The PDK used here is IHP SG13G2 with a modified .lib file: the timing, capacitance and power values were changed, while the .lef, .gds and wire RC files are unchanged. All results below are for the modified .lib, and differ from what the original PDK gives.

## src/rtl/mybusmatrix5x7_ip_hold.sv

```systemverilog
// Input-port address-phase hold stage of the 5x7 bus matrix: forwards a master's
// address phase to the output arbiters and parks it when the arbiter stalls it.
module mybusmatrix5x7_ip_hold (
  input  logic        HCLK,
  input  logic        HRESET,
  input  logic        HSELS,
  input  logic [31:0] HADDRS,
  input  logic [1:0]  HTRANSS,
  input  logic        HWRITES,
  input  logic [2:0]  HSIZES,
  input  logic [2:0]  HBURSTS,
  input  logic [3:0]  HPROTS,
  input  logic        HMASTLOCKS,
  input  logic        HREADYS,
  input  logic        addr_ack_ip,
  input  logic        data_ready_ip,
  input  logic [1:0]  data_resp_ip,
  output logic        sel_op,
  output logic [31:0] HADDR_op,
  output logic [1:0]  HTRANS_op,
  output logic        HWRITE_op,
  output logic [2:0]  HSIZE_op,
  output logic [2:0]  HBURST_op,
  output logic [3:0]  HPROT_op,
  output logic        HMASTLOCK_op,
  output logic        req_op,
  output logic        HREADYOUTS,
  output logic [1:0]  HRESPS
);

  localparam logic [1:0] TRANS_NONSEQ = 2'b10;
  localparam logic [1:0] TRANS_SEQ    = 2'b11;
  localparam logic [1:0] RESP_OKAY    = 2'b00;

  typedef struct packed {
    logic [31:0] addr;
    logic [1:0]  trans;
    logic        write;
    logic [2:0]  size;
    logic [2:0]  burst;
    logic [3:0]  prot;
    logic        lock;
  } ctrl_t;

  ctrl_t live_ctrl;
  ctrl_t held_ctrl;
  ctrl_t fwd_ctrl;

  logic hold_valid;
  logic dphase;
  logic new_tran;
  logic accept;
  logic capture;

  assign live_ctrl = '{
    addr:  HADDRS,
    trans: HTRANSS,
    write: HWRITES,
    size:  HSIZES,
    burst: HBURSTS,
    prot:  HPROTS,
    lock:  HMASTLOCKS
  };

  assign new_tran = HSELS & HREADYS & HTRANSS[1];
  assign accept   = addr_ack_ip & (hold_valid | new_tran);
  // A stalled master cannot present a new transfer, so capture is only legal when empty.
  assign capture  = ~hold_valid & new_tran & ~addr_ack_ip;

  // NOTE: state is updated with non-blocking assignments so every flop samples
  // pre-edge values regardless of statement order.
  always_ff @(posedge HCLK) begin
    if (HRESET) begin
      hold_valid <= 1'b0;
      held_ctrl  <= '0;
      dphase     <= 1'b0;
    end else begin
      if (capture) begin
        hold_valid <= 1'b1;
        held_ctrl  <= live_ctrl;
      end else if (hold_valid && addr_ack_ip) begin
        hold_valid <= 1'b0;
      end

      // A newly accepted address phase takes priority over the old data phase ending.
      if (accept) begin
        dphase <= 1'b1;
      end else if (data_ready_ip) begin
        dphase <= 1'b0;
      end
    end
  end

  // NOTE: every output of a combinational block gets a default first, so no
  // path leaves it unassigned and no latch is inferred.
  always_comb begin
    fwd_ctrl = live_ctrl;
    if (hold_valid) begin
      fwd_ctrl = held_ctrl;
      // A parked SEQ beat is re-arbitrated, so it must look like a burst start.
      if (held_ctrl.trans == TRANS_SEQ) begin
        fwd_ctrl.trans = TRANS_NONSEQ;
      end
    end
  end

  assign sel_op       = hold_valid | (HSELS & HREADYS);
  assign req_op       = hold_valid | new_tran;
  assign HADDR_op     = fwd_ctrl.addr;
  assign HTRANS_op    = fwd_ctrl.trans;
  assign HWRITE_op    = fwd_ctrl.write;
  assign HSIZE_op     = fwd_ctrl.size;
  assign HBURST_op    = fwd_ctrl.burst;
  assign HPROT_op     = fwd_ctrl.prot;
  assign HMASTLOCK_op = fwd_ctrl.lock;

  always_comb begin
    HREADYOUTS = 1'b1;
    HRESPS     = RESP_OKAY;
    if (dphase) begin
      HREADYOUTS = data_ready_ip;
      HRESPS     = data_resp_ip;
    end else if (hold_valid) begin
      HREADYOUTS = 1'b0;
    end
  end

endmodule

```

## config.mk

```make
export PLATFORM = ihp-sg13g2
export DESIGN_NAME = mybusmatrix5x7_ip_hold
export DESIGN_NICKNAME = d
export VERILOG_FILES = /design/src/rtl/mybusmatrix5x7_ip_hold.sv
export SDC_FILE = /design/constraint.sdc
export NUM_CORES = 1
export LEC_CHECK = 0
export BUFFER_PORTS_ARGS = -buffer_cell sg13g2_buf_4
export CAP_MARGIN = 20
export CORE_MARGIN = 25
export CORE_UTILIZATION = 45
export DETAILED_ROUTE_END_ITERATION = 16
export LIB_FILES = /design/modified/sg13g2_stdcell_typ_1p20V_25C.lib
export PLACE_DENSITY = 0.72
export SYNTH_ARGS = -nofsm -noshare
export SYNTH_HDL_FRONTEND = slang
export SYNTH_SLANG_ARGS = --single-unit
```

## constraint.sdc

```tcl
create_clock -name HCLK -period 1.1 [get_ports HCLK]
set_input_delay 0.11 -clock HCLK [delete_from_list [all_inputs] [get_ports HCLK]]
set_output_delay 0.11 -clock HCLK [all_outputs]
set_load 0.03 [all_outputs]
```

## ihp-sg13g2_excerpts/config.mk

```make
# From ihp-sg13g2/config.mk (excerpt)
# The design's config.mk overrides what is set with ?=.
export DONT_USE_CELLS += \
sg13g2_lgcp_1 \
sg13g2_sighold \
sg13g2_slgcp_1 \
sg13g2_dfrbp_2
export IO_PLACER_V ?= Metal2
export IO_PLACER_H ?= Metal3
export CORE_MARGIN ?= 17.5
export PLACE_DENSITY ?= 0.65
export MIN_ROUTING_LAYER    ?= Metal2
export MAX_ROUTING_LAYER    ?= Metal5
```

## ihp-sg13g2_excerpts/tech.lef

```lef
# From ihp-sg13g2/lef/sg13g2_tech.lef (excerpt)
LAYER Metal1
  TYPE ROUTING ;
  DIRECTION HORIZONTAL ;
  PITCH 0.42 ;
  WIDTH 0.16 ;
END Metal1
LAYER Metal2
  TYPE ROUTING ;
  DIRECTION VERTICAL ;
  PITCH 0.48 ;
  WIDTH 0.20 ;
END Metal2
LAYER Metal3
  TYPE ROUTING ;
  DIRECTION HORIZONTAL ;
  PITCH 0.42 ;
  WIDTH 0.20 ;
END Metal3
LAYER Metal4
  TYPE ROUTING ;
  DIRECTION VERTICAL ;
  PITCH 0.48 ;
  WIDTH 0.20 ;
END Metal4
LAYER Metal5
  TYPE ROUTING ;
  DIRECTION HORIZONTAL ;
  PITCH 0.42 ;
  WIDTH 0.20 ;
END Metal5
# From ihp-sg13g2/lef/sg13g2_stdcell.lef (excerpt)
SITE CoreSite
  CLASS CORE ;
  SIZE 0.48 BY 3.78 ;
END CoreSite
```

## ihp-sg13g2_excerpts/setRC.tcl

```tcl
# From ihp-sg13g2/setRC.tcl (excerpt)
# kohm/um and pF/um, for estimates until the routed wires are extracted.
set_layer_rc -layer Metal2 -resistance 2.53519E-03 -capacitance 1.69121E-04
set_layer_rc -layer Metal3 -resistance 1.54329E-03 -capacitance 1.82832E-04
set_layer_rc -layer Metal4 -resistance 6.31424E-04 -capacitance 1.66454E-04
set_layer_rc -layer Metal5 -resistance 6.84051E-04 -capacitance 8.57431E-05
set_wire_rc -signal -resistance 2.07259E-03 -capacitance 1.73072E-04
set_wire_rc -clock -resistance 2.48603E-03 -capacitance 1.44812E-04
```

## ihp-sg13g2_excerpts/modified/cells.lib

```liberty
/* modified .lib (not the original values) */
/* An excerpt, not the whole library; the values are the modified ones that the flow read. It holds,
   for a selection of cell families, the type with the most instances after synthesis. It also
   covers part of the worst setup path after layout. Some of that path's arcs have their delay
   table, with only the index points near the path's slews and loads. Of an arc's conditions, only
   those that set its delay on the path are kept. The other tables are samples, cut to their first
   index points. Other cells, attributes and tables are omitted. */
/* /design/modified/sg13g2_stdcell_typ_1p20V_25C.lib (modified) */
library (sg13g2_stdcell_typ_1p20V_25C) {
  delay_model : table_lookup;
  capacitive_load_unit (1,pf);
  leakage_power_unit : "1pW";
  time_unit : "1ns";
  voltage_unit : "1V";
  input_threshold_pct_fall : 50;
  input_threshold_pct_rise : 50;
  nom_voltage : 1.2;
  output_threshold_pct_fall : 50;
  output_threshold_pct_rise : 50;
  slew_lower_threshold_pct_fall : 20;
  slew_lower_threshold_pct_rise : 20;
  slew_upper_threshold_pct_fall : 80;
  slew_upper_threshold_pct_rise : 80;
  power_lut_template (POWER_7x7ds1) {
    variable_1 : input_transition_time;
    variable_2 : total_output_net_capacitance;
  }
  lu_table_template (TIMING_DELAY_7x7ds1) {
    variable_1 : input_net_transition;
    variable_2 : total_output_net_capacitance;
  }
  power_lut_template (passive_POWER_7x1ds1) {
    variable_1 : input_transition_time;
  }
  cell (sg13g2_a21o_1) {
    area : 12.7008;
    cell_leakage_power : 147.215;
    pin (X) {
      direction : "output";
      function : "((A1*A2)+B1)";
      timing () {
        related_pin : "A1";
        timing_sense : positive_unate;
        timing_type : combinational;
        cell_rise (TIMING_DELAY_7x7ds1) {
          index_1 ("0.0186, 0.0966");
          index_2 ("0.001, 0.0234, 0.039");
          values ( \
            "0.067038, 0.125712, 0.162243", \
            "0.0968137, 0.155591, 0.192104" \
          );
        }
      }
    }
    pin (A1) {
      direction : "input";
      capacitance : 0.00298934;
    }
    pin (A2) {
      direction : "input";
      capacitance : 0.00308807;
    }
    pin (B1) {
      direction : "input";
      capacitance : 0.00289479;
    }
  }
  cell (sg13g2_and2_1) {
    area : 9.072;
    cell_leakage_power : 137.61;
    pin (X) {
      direction : "output";
      function : "(A*B)";
      timing () {
        related_pin : "A";
        timing_sense : positive_unate;
        timing_type : combinational;
        cell_rise (TIMING_DELAY_7x7ds1) {
          index_1 ("0.0186, 0.0966, 0.174");
          index_2 ("0.001, 0.0234");
          values ( \
            "0.0417674, 0.0851017", \
            "0.0620469, 0.105994", \
            "0.0753549, 0.119823" \
          );
        }
      }
    }
    pin (A) {
      direction : "input";
      capacitance : 0.00213575;
    }
    pin (B) {
      direction : "input";
      capacitance : 0.00213034;
    }
  }
  cell (sg13g2_buf_1) {
    area : 7.2576;
    cell_leakage_power : 132.38;
    pin (X) {
      direction : "output";
      function : "A";
    }
    pin (A) {
      direction : "input";
      capacitance : 0.00255763;
    }
  }
  cell (sg13g2_buf_2) {
    area : 9.072;
    pin (X) {
      direction : "output";
      function : "A";
      timing () {
        related_pin : "A";
        timing_sense : positive_unate;
        timing_type : combinational;
        cell_rise (TIMING_DELAY_7x7ds1) {
          index_1 ("0.0186, 0.0966, 0.174");
          index_2 ("0.0468, 0.078, 0.1296");
          values ( \
            "0.113582, 0.15297, 0.217726", \
            "0.148251, 0.187596, 0.252307", \
            "0.171386, 0.210792, 0.275583" \
          );
        }
      }
    }
    pin (A) {
      direction : "input";
      capacitance : 0.00295976;
    }
  }
  cell (sg13g2_buf_4) {
    area : 14.5152;
    pin (X) {
      direction : "output";
      function : "A";
      timing () {
        related_pin : "A";
        timing_sense : positive_unate;
        timing_type : combinational;
        cell_fall (TIMING_DELAY_7x7ds1) {
          index_1 ("0.0186, 0.0966");
          index_2 ("0.001, 0.0936");
          values ( \
            "0.0562001, 0.113981", \
            "0.0898606, 0.14855" \
          );
        }
      }
    }
    pin (A) {
      direction : "input";
      capacitance : 0.00418343;
    }
  }
  cell (sg13g2_dfrbpq_1) {
    area : 48.9888;
    cell_leakage_power : 413.518;
    pin (Q) {
      direction : "output";
      function : "IQ";
      timing () {
        related_pin : "CLK";
        timing_sense : non_unate;
        timing_type : rising_edge;
        cell_rise (TIMING_DELAY_7x7ds1) {
          index_1 ("0.0186, 0.0966");
          index_2 ("0.001, 0.0234");
          values ( \
            "0.128176, 0.181676", \
            "0.158984, 0.212956" \
          );
        }
      }
    }
    pin (CLK) {
      direction : "input";
      capacitance : 0.00301895;
      internal_power () {
        rise_power (passive_POWER_7x1ds1) {
          index_1 ("0.0186, 0.0966, 0.174");
          values ( \
            "0.00872697, 0.0084218, 0.00844265" \
          );
        }
      }
    }
    pin (D) {
      direction : "input";
      capacitance : 0.00154739;
    }
    pin (RESET_B) {
      direction : "input";
      capacitance : 0.00554446;
    }
    ff (IQ,IQN) {
      clear : "RESET_B'";
      clocked_on : "CLK";
      next_state : "D";
    }
  }
  cell (sg13g2_inv_1) {
    area : 5.4432;
    cell_leakage_power : 64.2633;
    pin (Y) {
      direction : "output";
      function : "!(A)";
      timing () {
        related_pin : "A";
        timing_sense : negative_unate;
        timing_type : combinational;
        cell_rise (TIMING_DELAY_7x7ds1) {
          index_1 ("0.0186, 0.0966");
          index_2 ("0.001, 0.0234");
          values ( \
            "0.0127501, 0.0526361", \
            "0.0246967, 0.078975" \
          );
        }
      }
    }
    pin (A) {
      direction : "input";
      capacitance : 0.00332624;
    }
  }
  cell (sg13g2_mux2_1) {
    area : 18.144;
    cell_leakage_power : 312.851;
    pin (X) {
      direction : "output";
      function : "(!S*A0)+(S*A1)";
      timing () {
        related_pin : "S";
        timing_sense : negative_unate;
        timing_type : combinational;
        when : "(A0 * !A1)";
        cell_fall (TIMING_DELAY_7x7ds1) {
          index_1 ("0.0186, 0.0966, 0.174");
          index_2 ("0.001, 0.0234");
          values ( \
            "0.11643, 0.171935", \
            "0.144473, 0.199917", \
            "0.162343, 0.217689" \
          );
        }
      }
      internal_power () {
        related_pin : "S";
        rise_power (POWER_7x7ds1) {
          index_1 ("0.0186, 0.0966, 0.174");
          index_2 ("0.001, 0.0234, 0.039");
          values ( \
            "0.00526453, 0.00548527, 0.00550122", \
            "0.00521155, 0.0054211, 0.00545498", \
            "0.00519345, 0.00536194, 0.00539767" \
          );
        }
      }
    }
    pin (A0) {
      direction : "input";
      capacitance : 0.00258591;
    }
    pin (A1) {
      direction : "input";
      capacitance : 0.00268269;
    }
    pin (S) {
      direction : "input";
      capacitance : 0.00469679;
    }
  }
  cell (sg13g2_nand2_1) {
    area : 7.2576;
    cell_leakage_power : 88.5577;
    pin (Y) {
      direction : "output";
      function : "!(A*B)";
      timing () {
        related_pin : "A";
        timing_sense : negative_unate;
        timing_type : combinational;
        cell_rise (TIMING_DELAY_7x7ds1) {
          index_1 ("0.0186, 0.0966, 0.174");
          index_2 ("0.001, 0.0234, 0.039");
          values ( \
            "0.0147667, 0.0564592, 0.0845624", \
            "0.0284086, 0.0841834, 0.113289", \
            "0.0352165, 0.10615, 0.138732" \
          );
        }
      }
    }
    pin (A) {
      direction : "input";
      capacitance : 0.00279935;
    }
    pin (B) {
      direction : "input";
      capacitance : 0.00288878;
    }
  }
  cell (sg13g2_nor2b_1) {
    area : 9.072;
    cell_leakage_power : 114.627;
    pin (Y) {
      direction : "output";
      function : "!(A+!B_N)";
      timing () {
        related_pin : "A";
        timing_sense : negative_unate;
        timing_type : combinational;
        cell_rise (TIMING_DELAY_7x7ds1) {
          index_1 ("0.0186, 0.0966");
          index_2 ("0.001, 0.0234");
          values ( \
            "0.0370881, 0.176492", \
            "0.0611668, 0.213528" \
          );
        }
      }
      internal_power () {
        related_pin : "B_N";
        rise_power (POWER_7x7ds1) {
          index_1 ("0.0186, 0.0966, 0.174");
          index_2 ("0.001, 0.0234, 0.039");
          values ( \
            "0.00427852, 0.00444254, 0.00443083", \
            "0.00418083, 0.00439076, 0.00448263", \
            "0.00414812, 0.00434095, 0.00434764" \
          );
        }
      }
    }
    pin (A) {
      direction : "input";
      capacitance : 0.00277731;
    }
    pin (B_N) {
      direction : "input";
      capacitance : 0.00215263;
    }
  }
  cell (sg13g2_o21ai_1) {
    area : 9.072;
    cell_leakage_power : 115.242;
    pin (Y) {
      direction : "output";
      function : "!((A1+A2)*B1)";
      timing () {
        related_pin : "A1";
        timing_sense : negative_unate;
        timing_type : combinational;
        cell_rise (TIMING_DELAY_7x7ds1) {
          index_1 ("0.0186, 0.0966");
          index_2 ("0.001, 0.0234, 0.039");
          values ( \
            "0.0695152, 0.232572, 0.344223", \
            "0.0991622, 0.266273, 0.378219" \
          );
        }
      }
    }
    pin (A1) {
      direction : "input";
      capacitance : 0.00350641;
    }
    pin (A2) {
      direction : "input";
      capacitance : 0.00347422;
    }
    pin (B1) {
      direction : "input";
      capacitance : 0.00333802;
    }
  }
  cell (sg13g2_or3_1) {
    area : 12.7008;
    cell_leakage_power : 118.265;
    pin (X) {
      direction : "output";
      function : "(A+B+C)";
      timing () {
        related_pin : "A";
        timing_sense : positive_unate;
        timing_type : combinational;
        cell_rise (TIMING_DELAY_7x7ds1) {
          index_1 ("0.0186, 0.0966, 0.174");
          index_2 ("0.001, 0.0234, 0.039");
          values ( \
            "0.0509996, 0.104436, 0.138967", \
            "0.0832992, 0.137047, 0.171546", \
            "0.105259, 0.159869, 0.194338" \
          );
        }
      }
    }
    pin (A) {
      direction : "input";
      capacitance : 0.00274988;
    }
    pin (B) {
      direction : "input";
      capacitance : 0.00267929;
    }
    pin (C) {
      direction : "input";
      capacitance : 0.00254726;
    }
  }
  cell (sg13g2_tiehi) {
    area : 7.2576;
    cell_leakage_power : 45.8722;
    pin (L_HI) {
      direction : "output";
      function : "1";
    }
  }
}
```

(results with the modified .lib)
=== Use of the excerpt's cells after synthesis ===
{| class="wikitable"
|+ Cells by type
! cell !! number !! area (um2)
|-
| nor2b_1 || 90 || 816.5
|-
| mux2_1 || 89 || 1614.8
|-
| dfrbpq_1 || 48 || 2351.5
|-
| buf_1 || 13 || 94.3
|-
| and2_1 || 4 || 36.3
|-
| nand2_1 || 3 || 21.8
|-
| inv_1 || 3 || 16.3
|-
| a21o_1 || 2 || 25.4
|-
| buf_2 || 2 || 18.1
|-
| o21ai_1 || 2 || 18.1
|-
| buf_4 || 1 || 14.5
|-
| or3_1 || 1 || 12.7
|-
| tiehi || 1 || 7.3
|-
| other types (9) || 13 || 293.9
|-
| total || 272 || 5341.6
|}

=== Worst setup path after layout, arc by arc ===
Loads are pin plus wire capacitance. Wire resistance can move a delay away from a plain table lookup.

* Kind: register -> output
* Launch clock arrival: 0.2041 ns

{| class="wikitable"
|+ Arc by arc
! cell !! timing arc !! transitions !! input wire delay (ns) !! input slew (ns) !! load (pF) !! arc delay (ns)
|-
| dfrbpq_1 || CLK -> Q || rise -> rise || 0.0000 || 0.0415 || 0.0126 || 0.1650
|-
| buf_2 || A -> X || rise -> rise || 0.0001 || 0.0493 || 0.0500 || 0.1306
|-
| buf_2 || A -> X || rise -> rise || 0.0014 || 0.0978 || 0.0500 || 0.1523
|-
| mux2_1 || S -> X || rise -> fall || 0.0005 || 0.0979 || 0.0066 || 0.1585
|-
| buf_4 || A -> X || fall -> fall || 0.0001 || 0.0368 || 0.0374 || 0.0863
|}

* Arrival: 0.8997 ns
* Required time: 0.9900 ns
* Slack: 0.0903 ns

(results with the modified .lib)
==> flow_metrics.env <==
export IMPL_ctsLongestPathBuffers=2
export IMPL_ys_types=22
export IMPL_ir_drop_mv=4.85
export IMPL_cts_hold_fix_buffers=0
export IMPL_relSlewSlack_pct=93.4
export IMPL_tightest_slew_ns=0.165
export IMPL_drv_slew=0
export IMPL_grt_pass1_wl_um=17000
export IMPL_place_hpwl_um=9440
export IMPL_die_h_um=159
export IMPL_holdPathEnd="dphase"
export IMPL_std_cell_rows=28
export IMPL_ys_ff_latch=48
export IMPL_drive_above_1_share_pct=27.8
export IMPL_htree_levels=3
export IMPL_drv_fanout=0
export IMPL_taps=0
export IMPL_vias=2218
export IMPL_min_period_over_period_pct=91.8
export IMPL_cts_tree="done"
export IMPL_area_delta_synth_final_pct=36.0
export IMPL_r2r_cells=5
export IMPL_n_fill_cell=598
export IMPL_fin_nets=502
export IMPL_r2r_slack_ns=0.19
export IMPL_core_mm2=0.0115
export IMPL_wl_metal4_um=31
export IMPL_synthesis_area_mm2=0.00534
export IMPL_slowest_delay_ns=0.17
export IMPL_antenna_found_initial=0
export IMPL_hold_viol_final=0
export IMPL_rsz0062_at_grt="false"
export IMPL_hp_start="HTRANSS[1]"
export IMPL_portBuffers=104
export IMPL_cts_sinks=48
export IMPL_cp_max_fo=8
export IMPL_crit_type="reg2out"
export IMPL_fin_crit_ns=1.01
export IMPL_drtAntennaViolNets=0
export IMPL_crit_chain="buf_2 -> buf_2 -> mux2_1 -> buf_4"
export IMPL_dieArea_mm2=0.0253
export IMPL_synth_area_per_cell_um2=19.6
export IMPL_grt_max_degree=9
export IMPL_wl_per_cell_um=24.8
export IMPL_start_util_pct=46.5
export IMPL_die_w_um=159
export IMPL_worstSetupStartpointType="flip-flop"
export IMPL_min_path_cells=3
export IMPL_grt_usage_pct=5.99
export IMPL_postCtsSetupRepairBufs=0
export IMPL_p_per_area_mw_per_mm2=429
export IMPL_cts_made_buffers=9
export IMPL_wirelength_um=11100
export IMPL_drc_errors=0
export IMPL_dr_pass1_iters=4
export IMPL_required_ns=0.99
export IMPL_path_clk_slew_ns=0.04
export IMPL_overflow=0
export IMPL_critPathLaunch="hold_valid"
export IMPL_status="finished, final reports clean"
export IMPL_diodes=0
export IMPL_end_kind="output port"
export IMPL_maxCapViolations=0
export IMPL_total_leakage_power_nw=275
export IMPL_clock_latency_ns=0.21
export IMPL_cp_slowest_cell="dfrbpq_1"
export IMPL_ys_seq_area_share_pct=44.0
export IMPL_setup_viol=0
export IMPL_via_per_inst=4.97
export IMPL_boundaryPins=105
export IMPL_wl_metal3_um=5180
export IMPL_synth_cells=272
export IMPL_cts_root_buf="buf_4"
export IMPL_gp_congestion=0.559
export IMPL_max_freq_mhz=990
export IMPL_placedInstanceArea_mm2=0.00712
export IMPL_fin_setup_tns_ns=0
export IMPL_final_design_area_no_fill_mm2=0.00727
export IMPL_r2r_start="hold_valid"
export IMPL_cp_arrival_ns=0.90
export IMPL_yosysWarningCount=1
export IMPL_wl_metal2_um=5860
export IMPL_drt_iter0_markers=79
export IMPL_grt_pass1_vias=2468
export IMPL_critPathMostFrequentCell="buf_2"
export IMPL_hold_path_class="in2reg"
export IMPL_skew_ns=0.00388
export IMPL_r2r_end="held_ctrl[40]"
## sequential cells by signal, summed over array words and instances (netlist names)
| name | flops |
|---|---|
| dphase | 1 |
| held_ctrl | 46 |
| hold_valid | 1 |
## metrics by stage
step | hold WS, ns | total power, mW | cells | util, % | setup slack, ns
floorplan | 0.193 | 2.23 | 319 | - | 0.275
global placement | 0.238 | 2.48 | 437 | 62.0 | 0.169
detailed placement | 0.239 | 2.49 | 437 | 62.0 | 0.168
CTS | 0.0470 | 3.15 | 446 | 63.2 | 0.0130
global route | 0.0383 | 3.25 | 446 | 63.3 | 0.0221
finish | 0.0503 | 3.11 | 446 | 63.3 | 0.0903
## cells by family after synthesis
kind of cell | Yosys count | share of synthesized area, %
buffers and inverters | 24 | 6.52
AOI/OAI and AO/OA | 7 | 1.36
muxes | 89 | 30.2
DFF | 48 | 44.0
other | 1 | 0.136
and+or+nand+nor | 103 | 17.7
## layer usage
metal	track usage [%]	up-vias	part of all wire [%]
Metal1	-	1246	-
Metal2	14.5	956	53
Metal3	9.94	16	47
Metal4	0	0	0.28
Metal5	0	-	0
## timing repair
action                                  in CTS  in global routing
endpoints found under the setup margin      30                 19
pin swaps                                    0                  0
gates resized for setup                      5                  2
endpoints found under the hold margin        0                  0
## how the worst max path moves through the flow
stage                   end  slack, ns  depth (start not counted)
2_1_floorplan    HREADYOUTS       0.28                          4
3_3_place_gp    HADDR_op[4]       0.17                          4
3_5_place_dp   HADDR_op[28]       0.17                          4
4_1_cts         HADDR_op[4]       0.01                          4
5_1_grt        HADDR_op[28]       0.02                          4
6_report       HADDR_op[28]       0.09                          4
## area by class of cell
class	instances	area [um^2]	share of cell area [%]
Inverter	3	16.3	0.225
Timing Repair Buffer	139	1790	24.6
Multi-Input combinational cell	199	2630	36.3
Sequential cell	48	2350	32.4
Tie cell	48	348	4.79
Clock buffer	9	131	1.80
## critical path: cells and delay by family, from the launching register on
| kind | cells | cell delay [ns] |
|---|---|---|
| DFF | 1 | 0.17 |
| muxes | 1 | 0.16 |
| buffers and inverters | 3 | 0.37 |
## report_power, final
group,switching [mW],internal [mW]
combinational,0.277,0.277
sequential,0.0117,1.90
clock,0.384,0.266
total,0.673,2.44
## synthesized netlist by cell type, drive strengths merged
master / number / area share, %
nor3: 1 / 0.31
a21oi: 2 / 0.34
nor2b: 90 / 15
nand2: 3 / 0.41
nor2: 1 / 0.14
buf: 21 / 6.2
o21ai: 2 / 0.34
or3: 1 / 0.24
dfrbpq: 48 / 44
and2: 4 / 0.68
nand3: 1 / 0.17
mux2: 89 / 30
a22oi: 1 / 0.20
and3: 1 / 0.24
a21o: 2 / 0.48
tiehi: 1 / 0.14
nand2b: 1 / 0.27
inv: 3 / 0.31
## placed cells by master (no fill, tap or decap)
cell type and instances:
inv_1 3, buf_2 8, a22oi_1 1, a21o_1 2
nand2_1 3, nor2b_1 90, a21oi_1 2, nand2b_2 1
nor3_2 1, or3_1 1, and2_1 4, buf_1 26
tiehi 48, and3_1 1, nand3_1 1, buf_4 114
mux2_1 89, o21ai_1 2, nor2_1 1, dfrbpq_1 48
(Power assumes the default switching activity.)
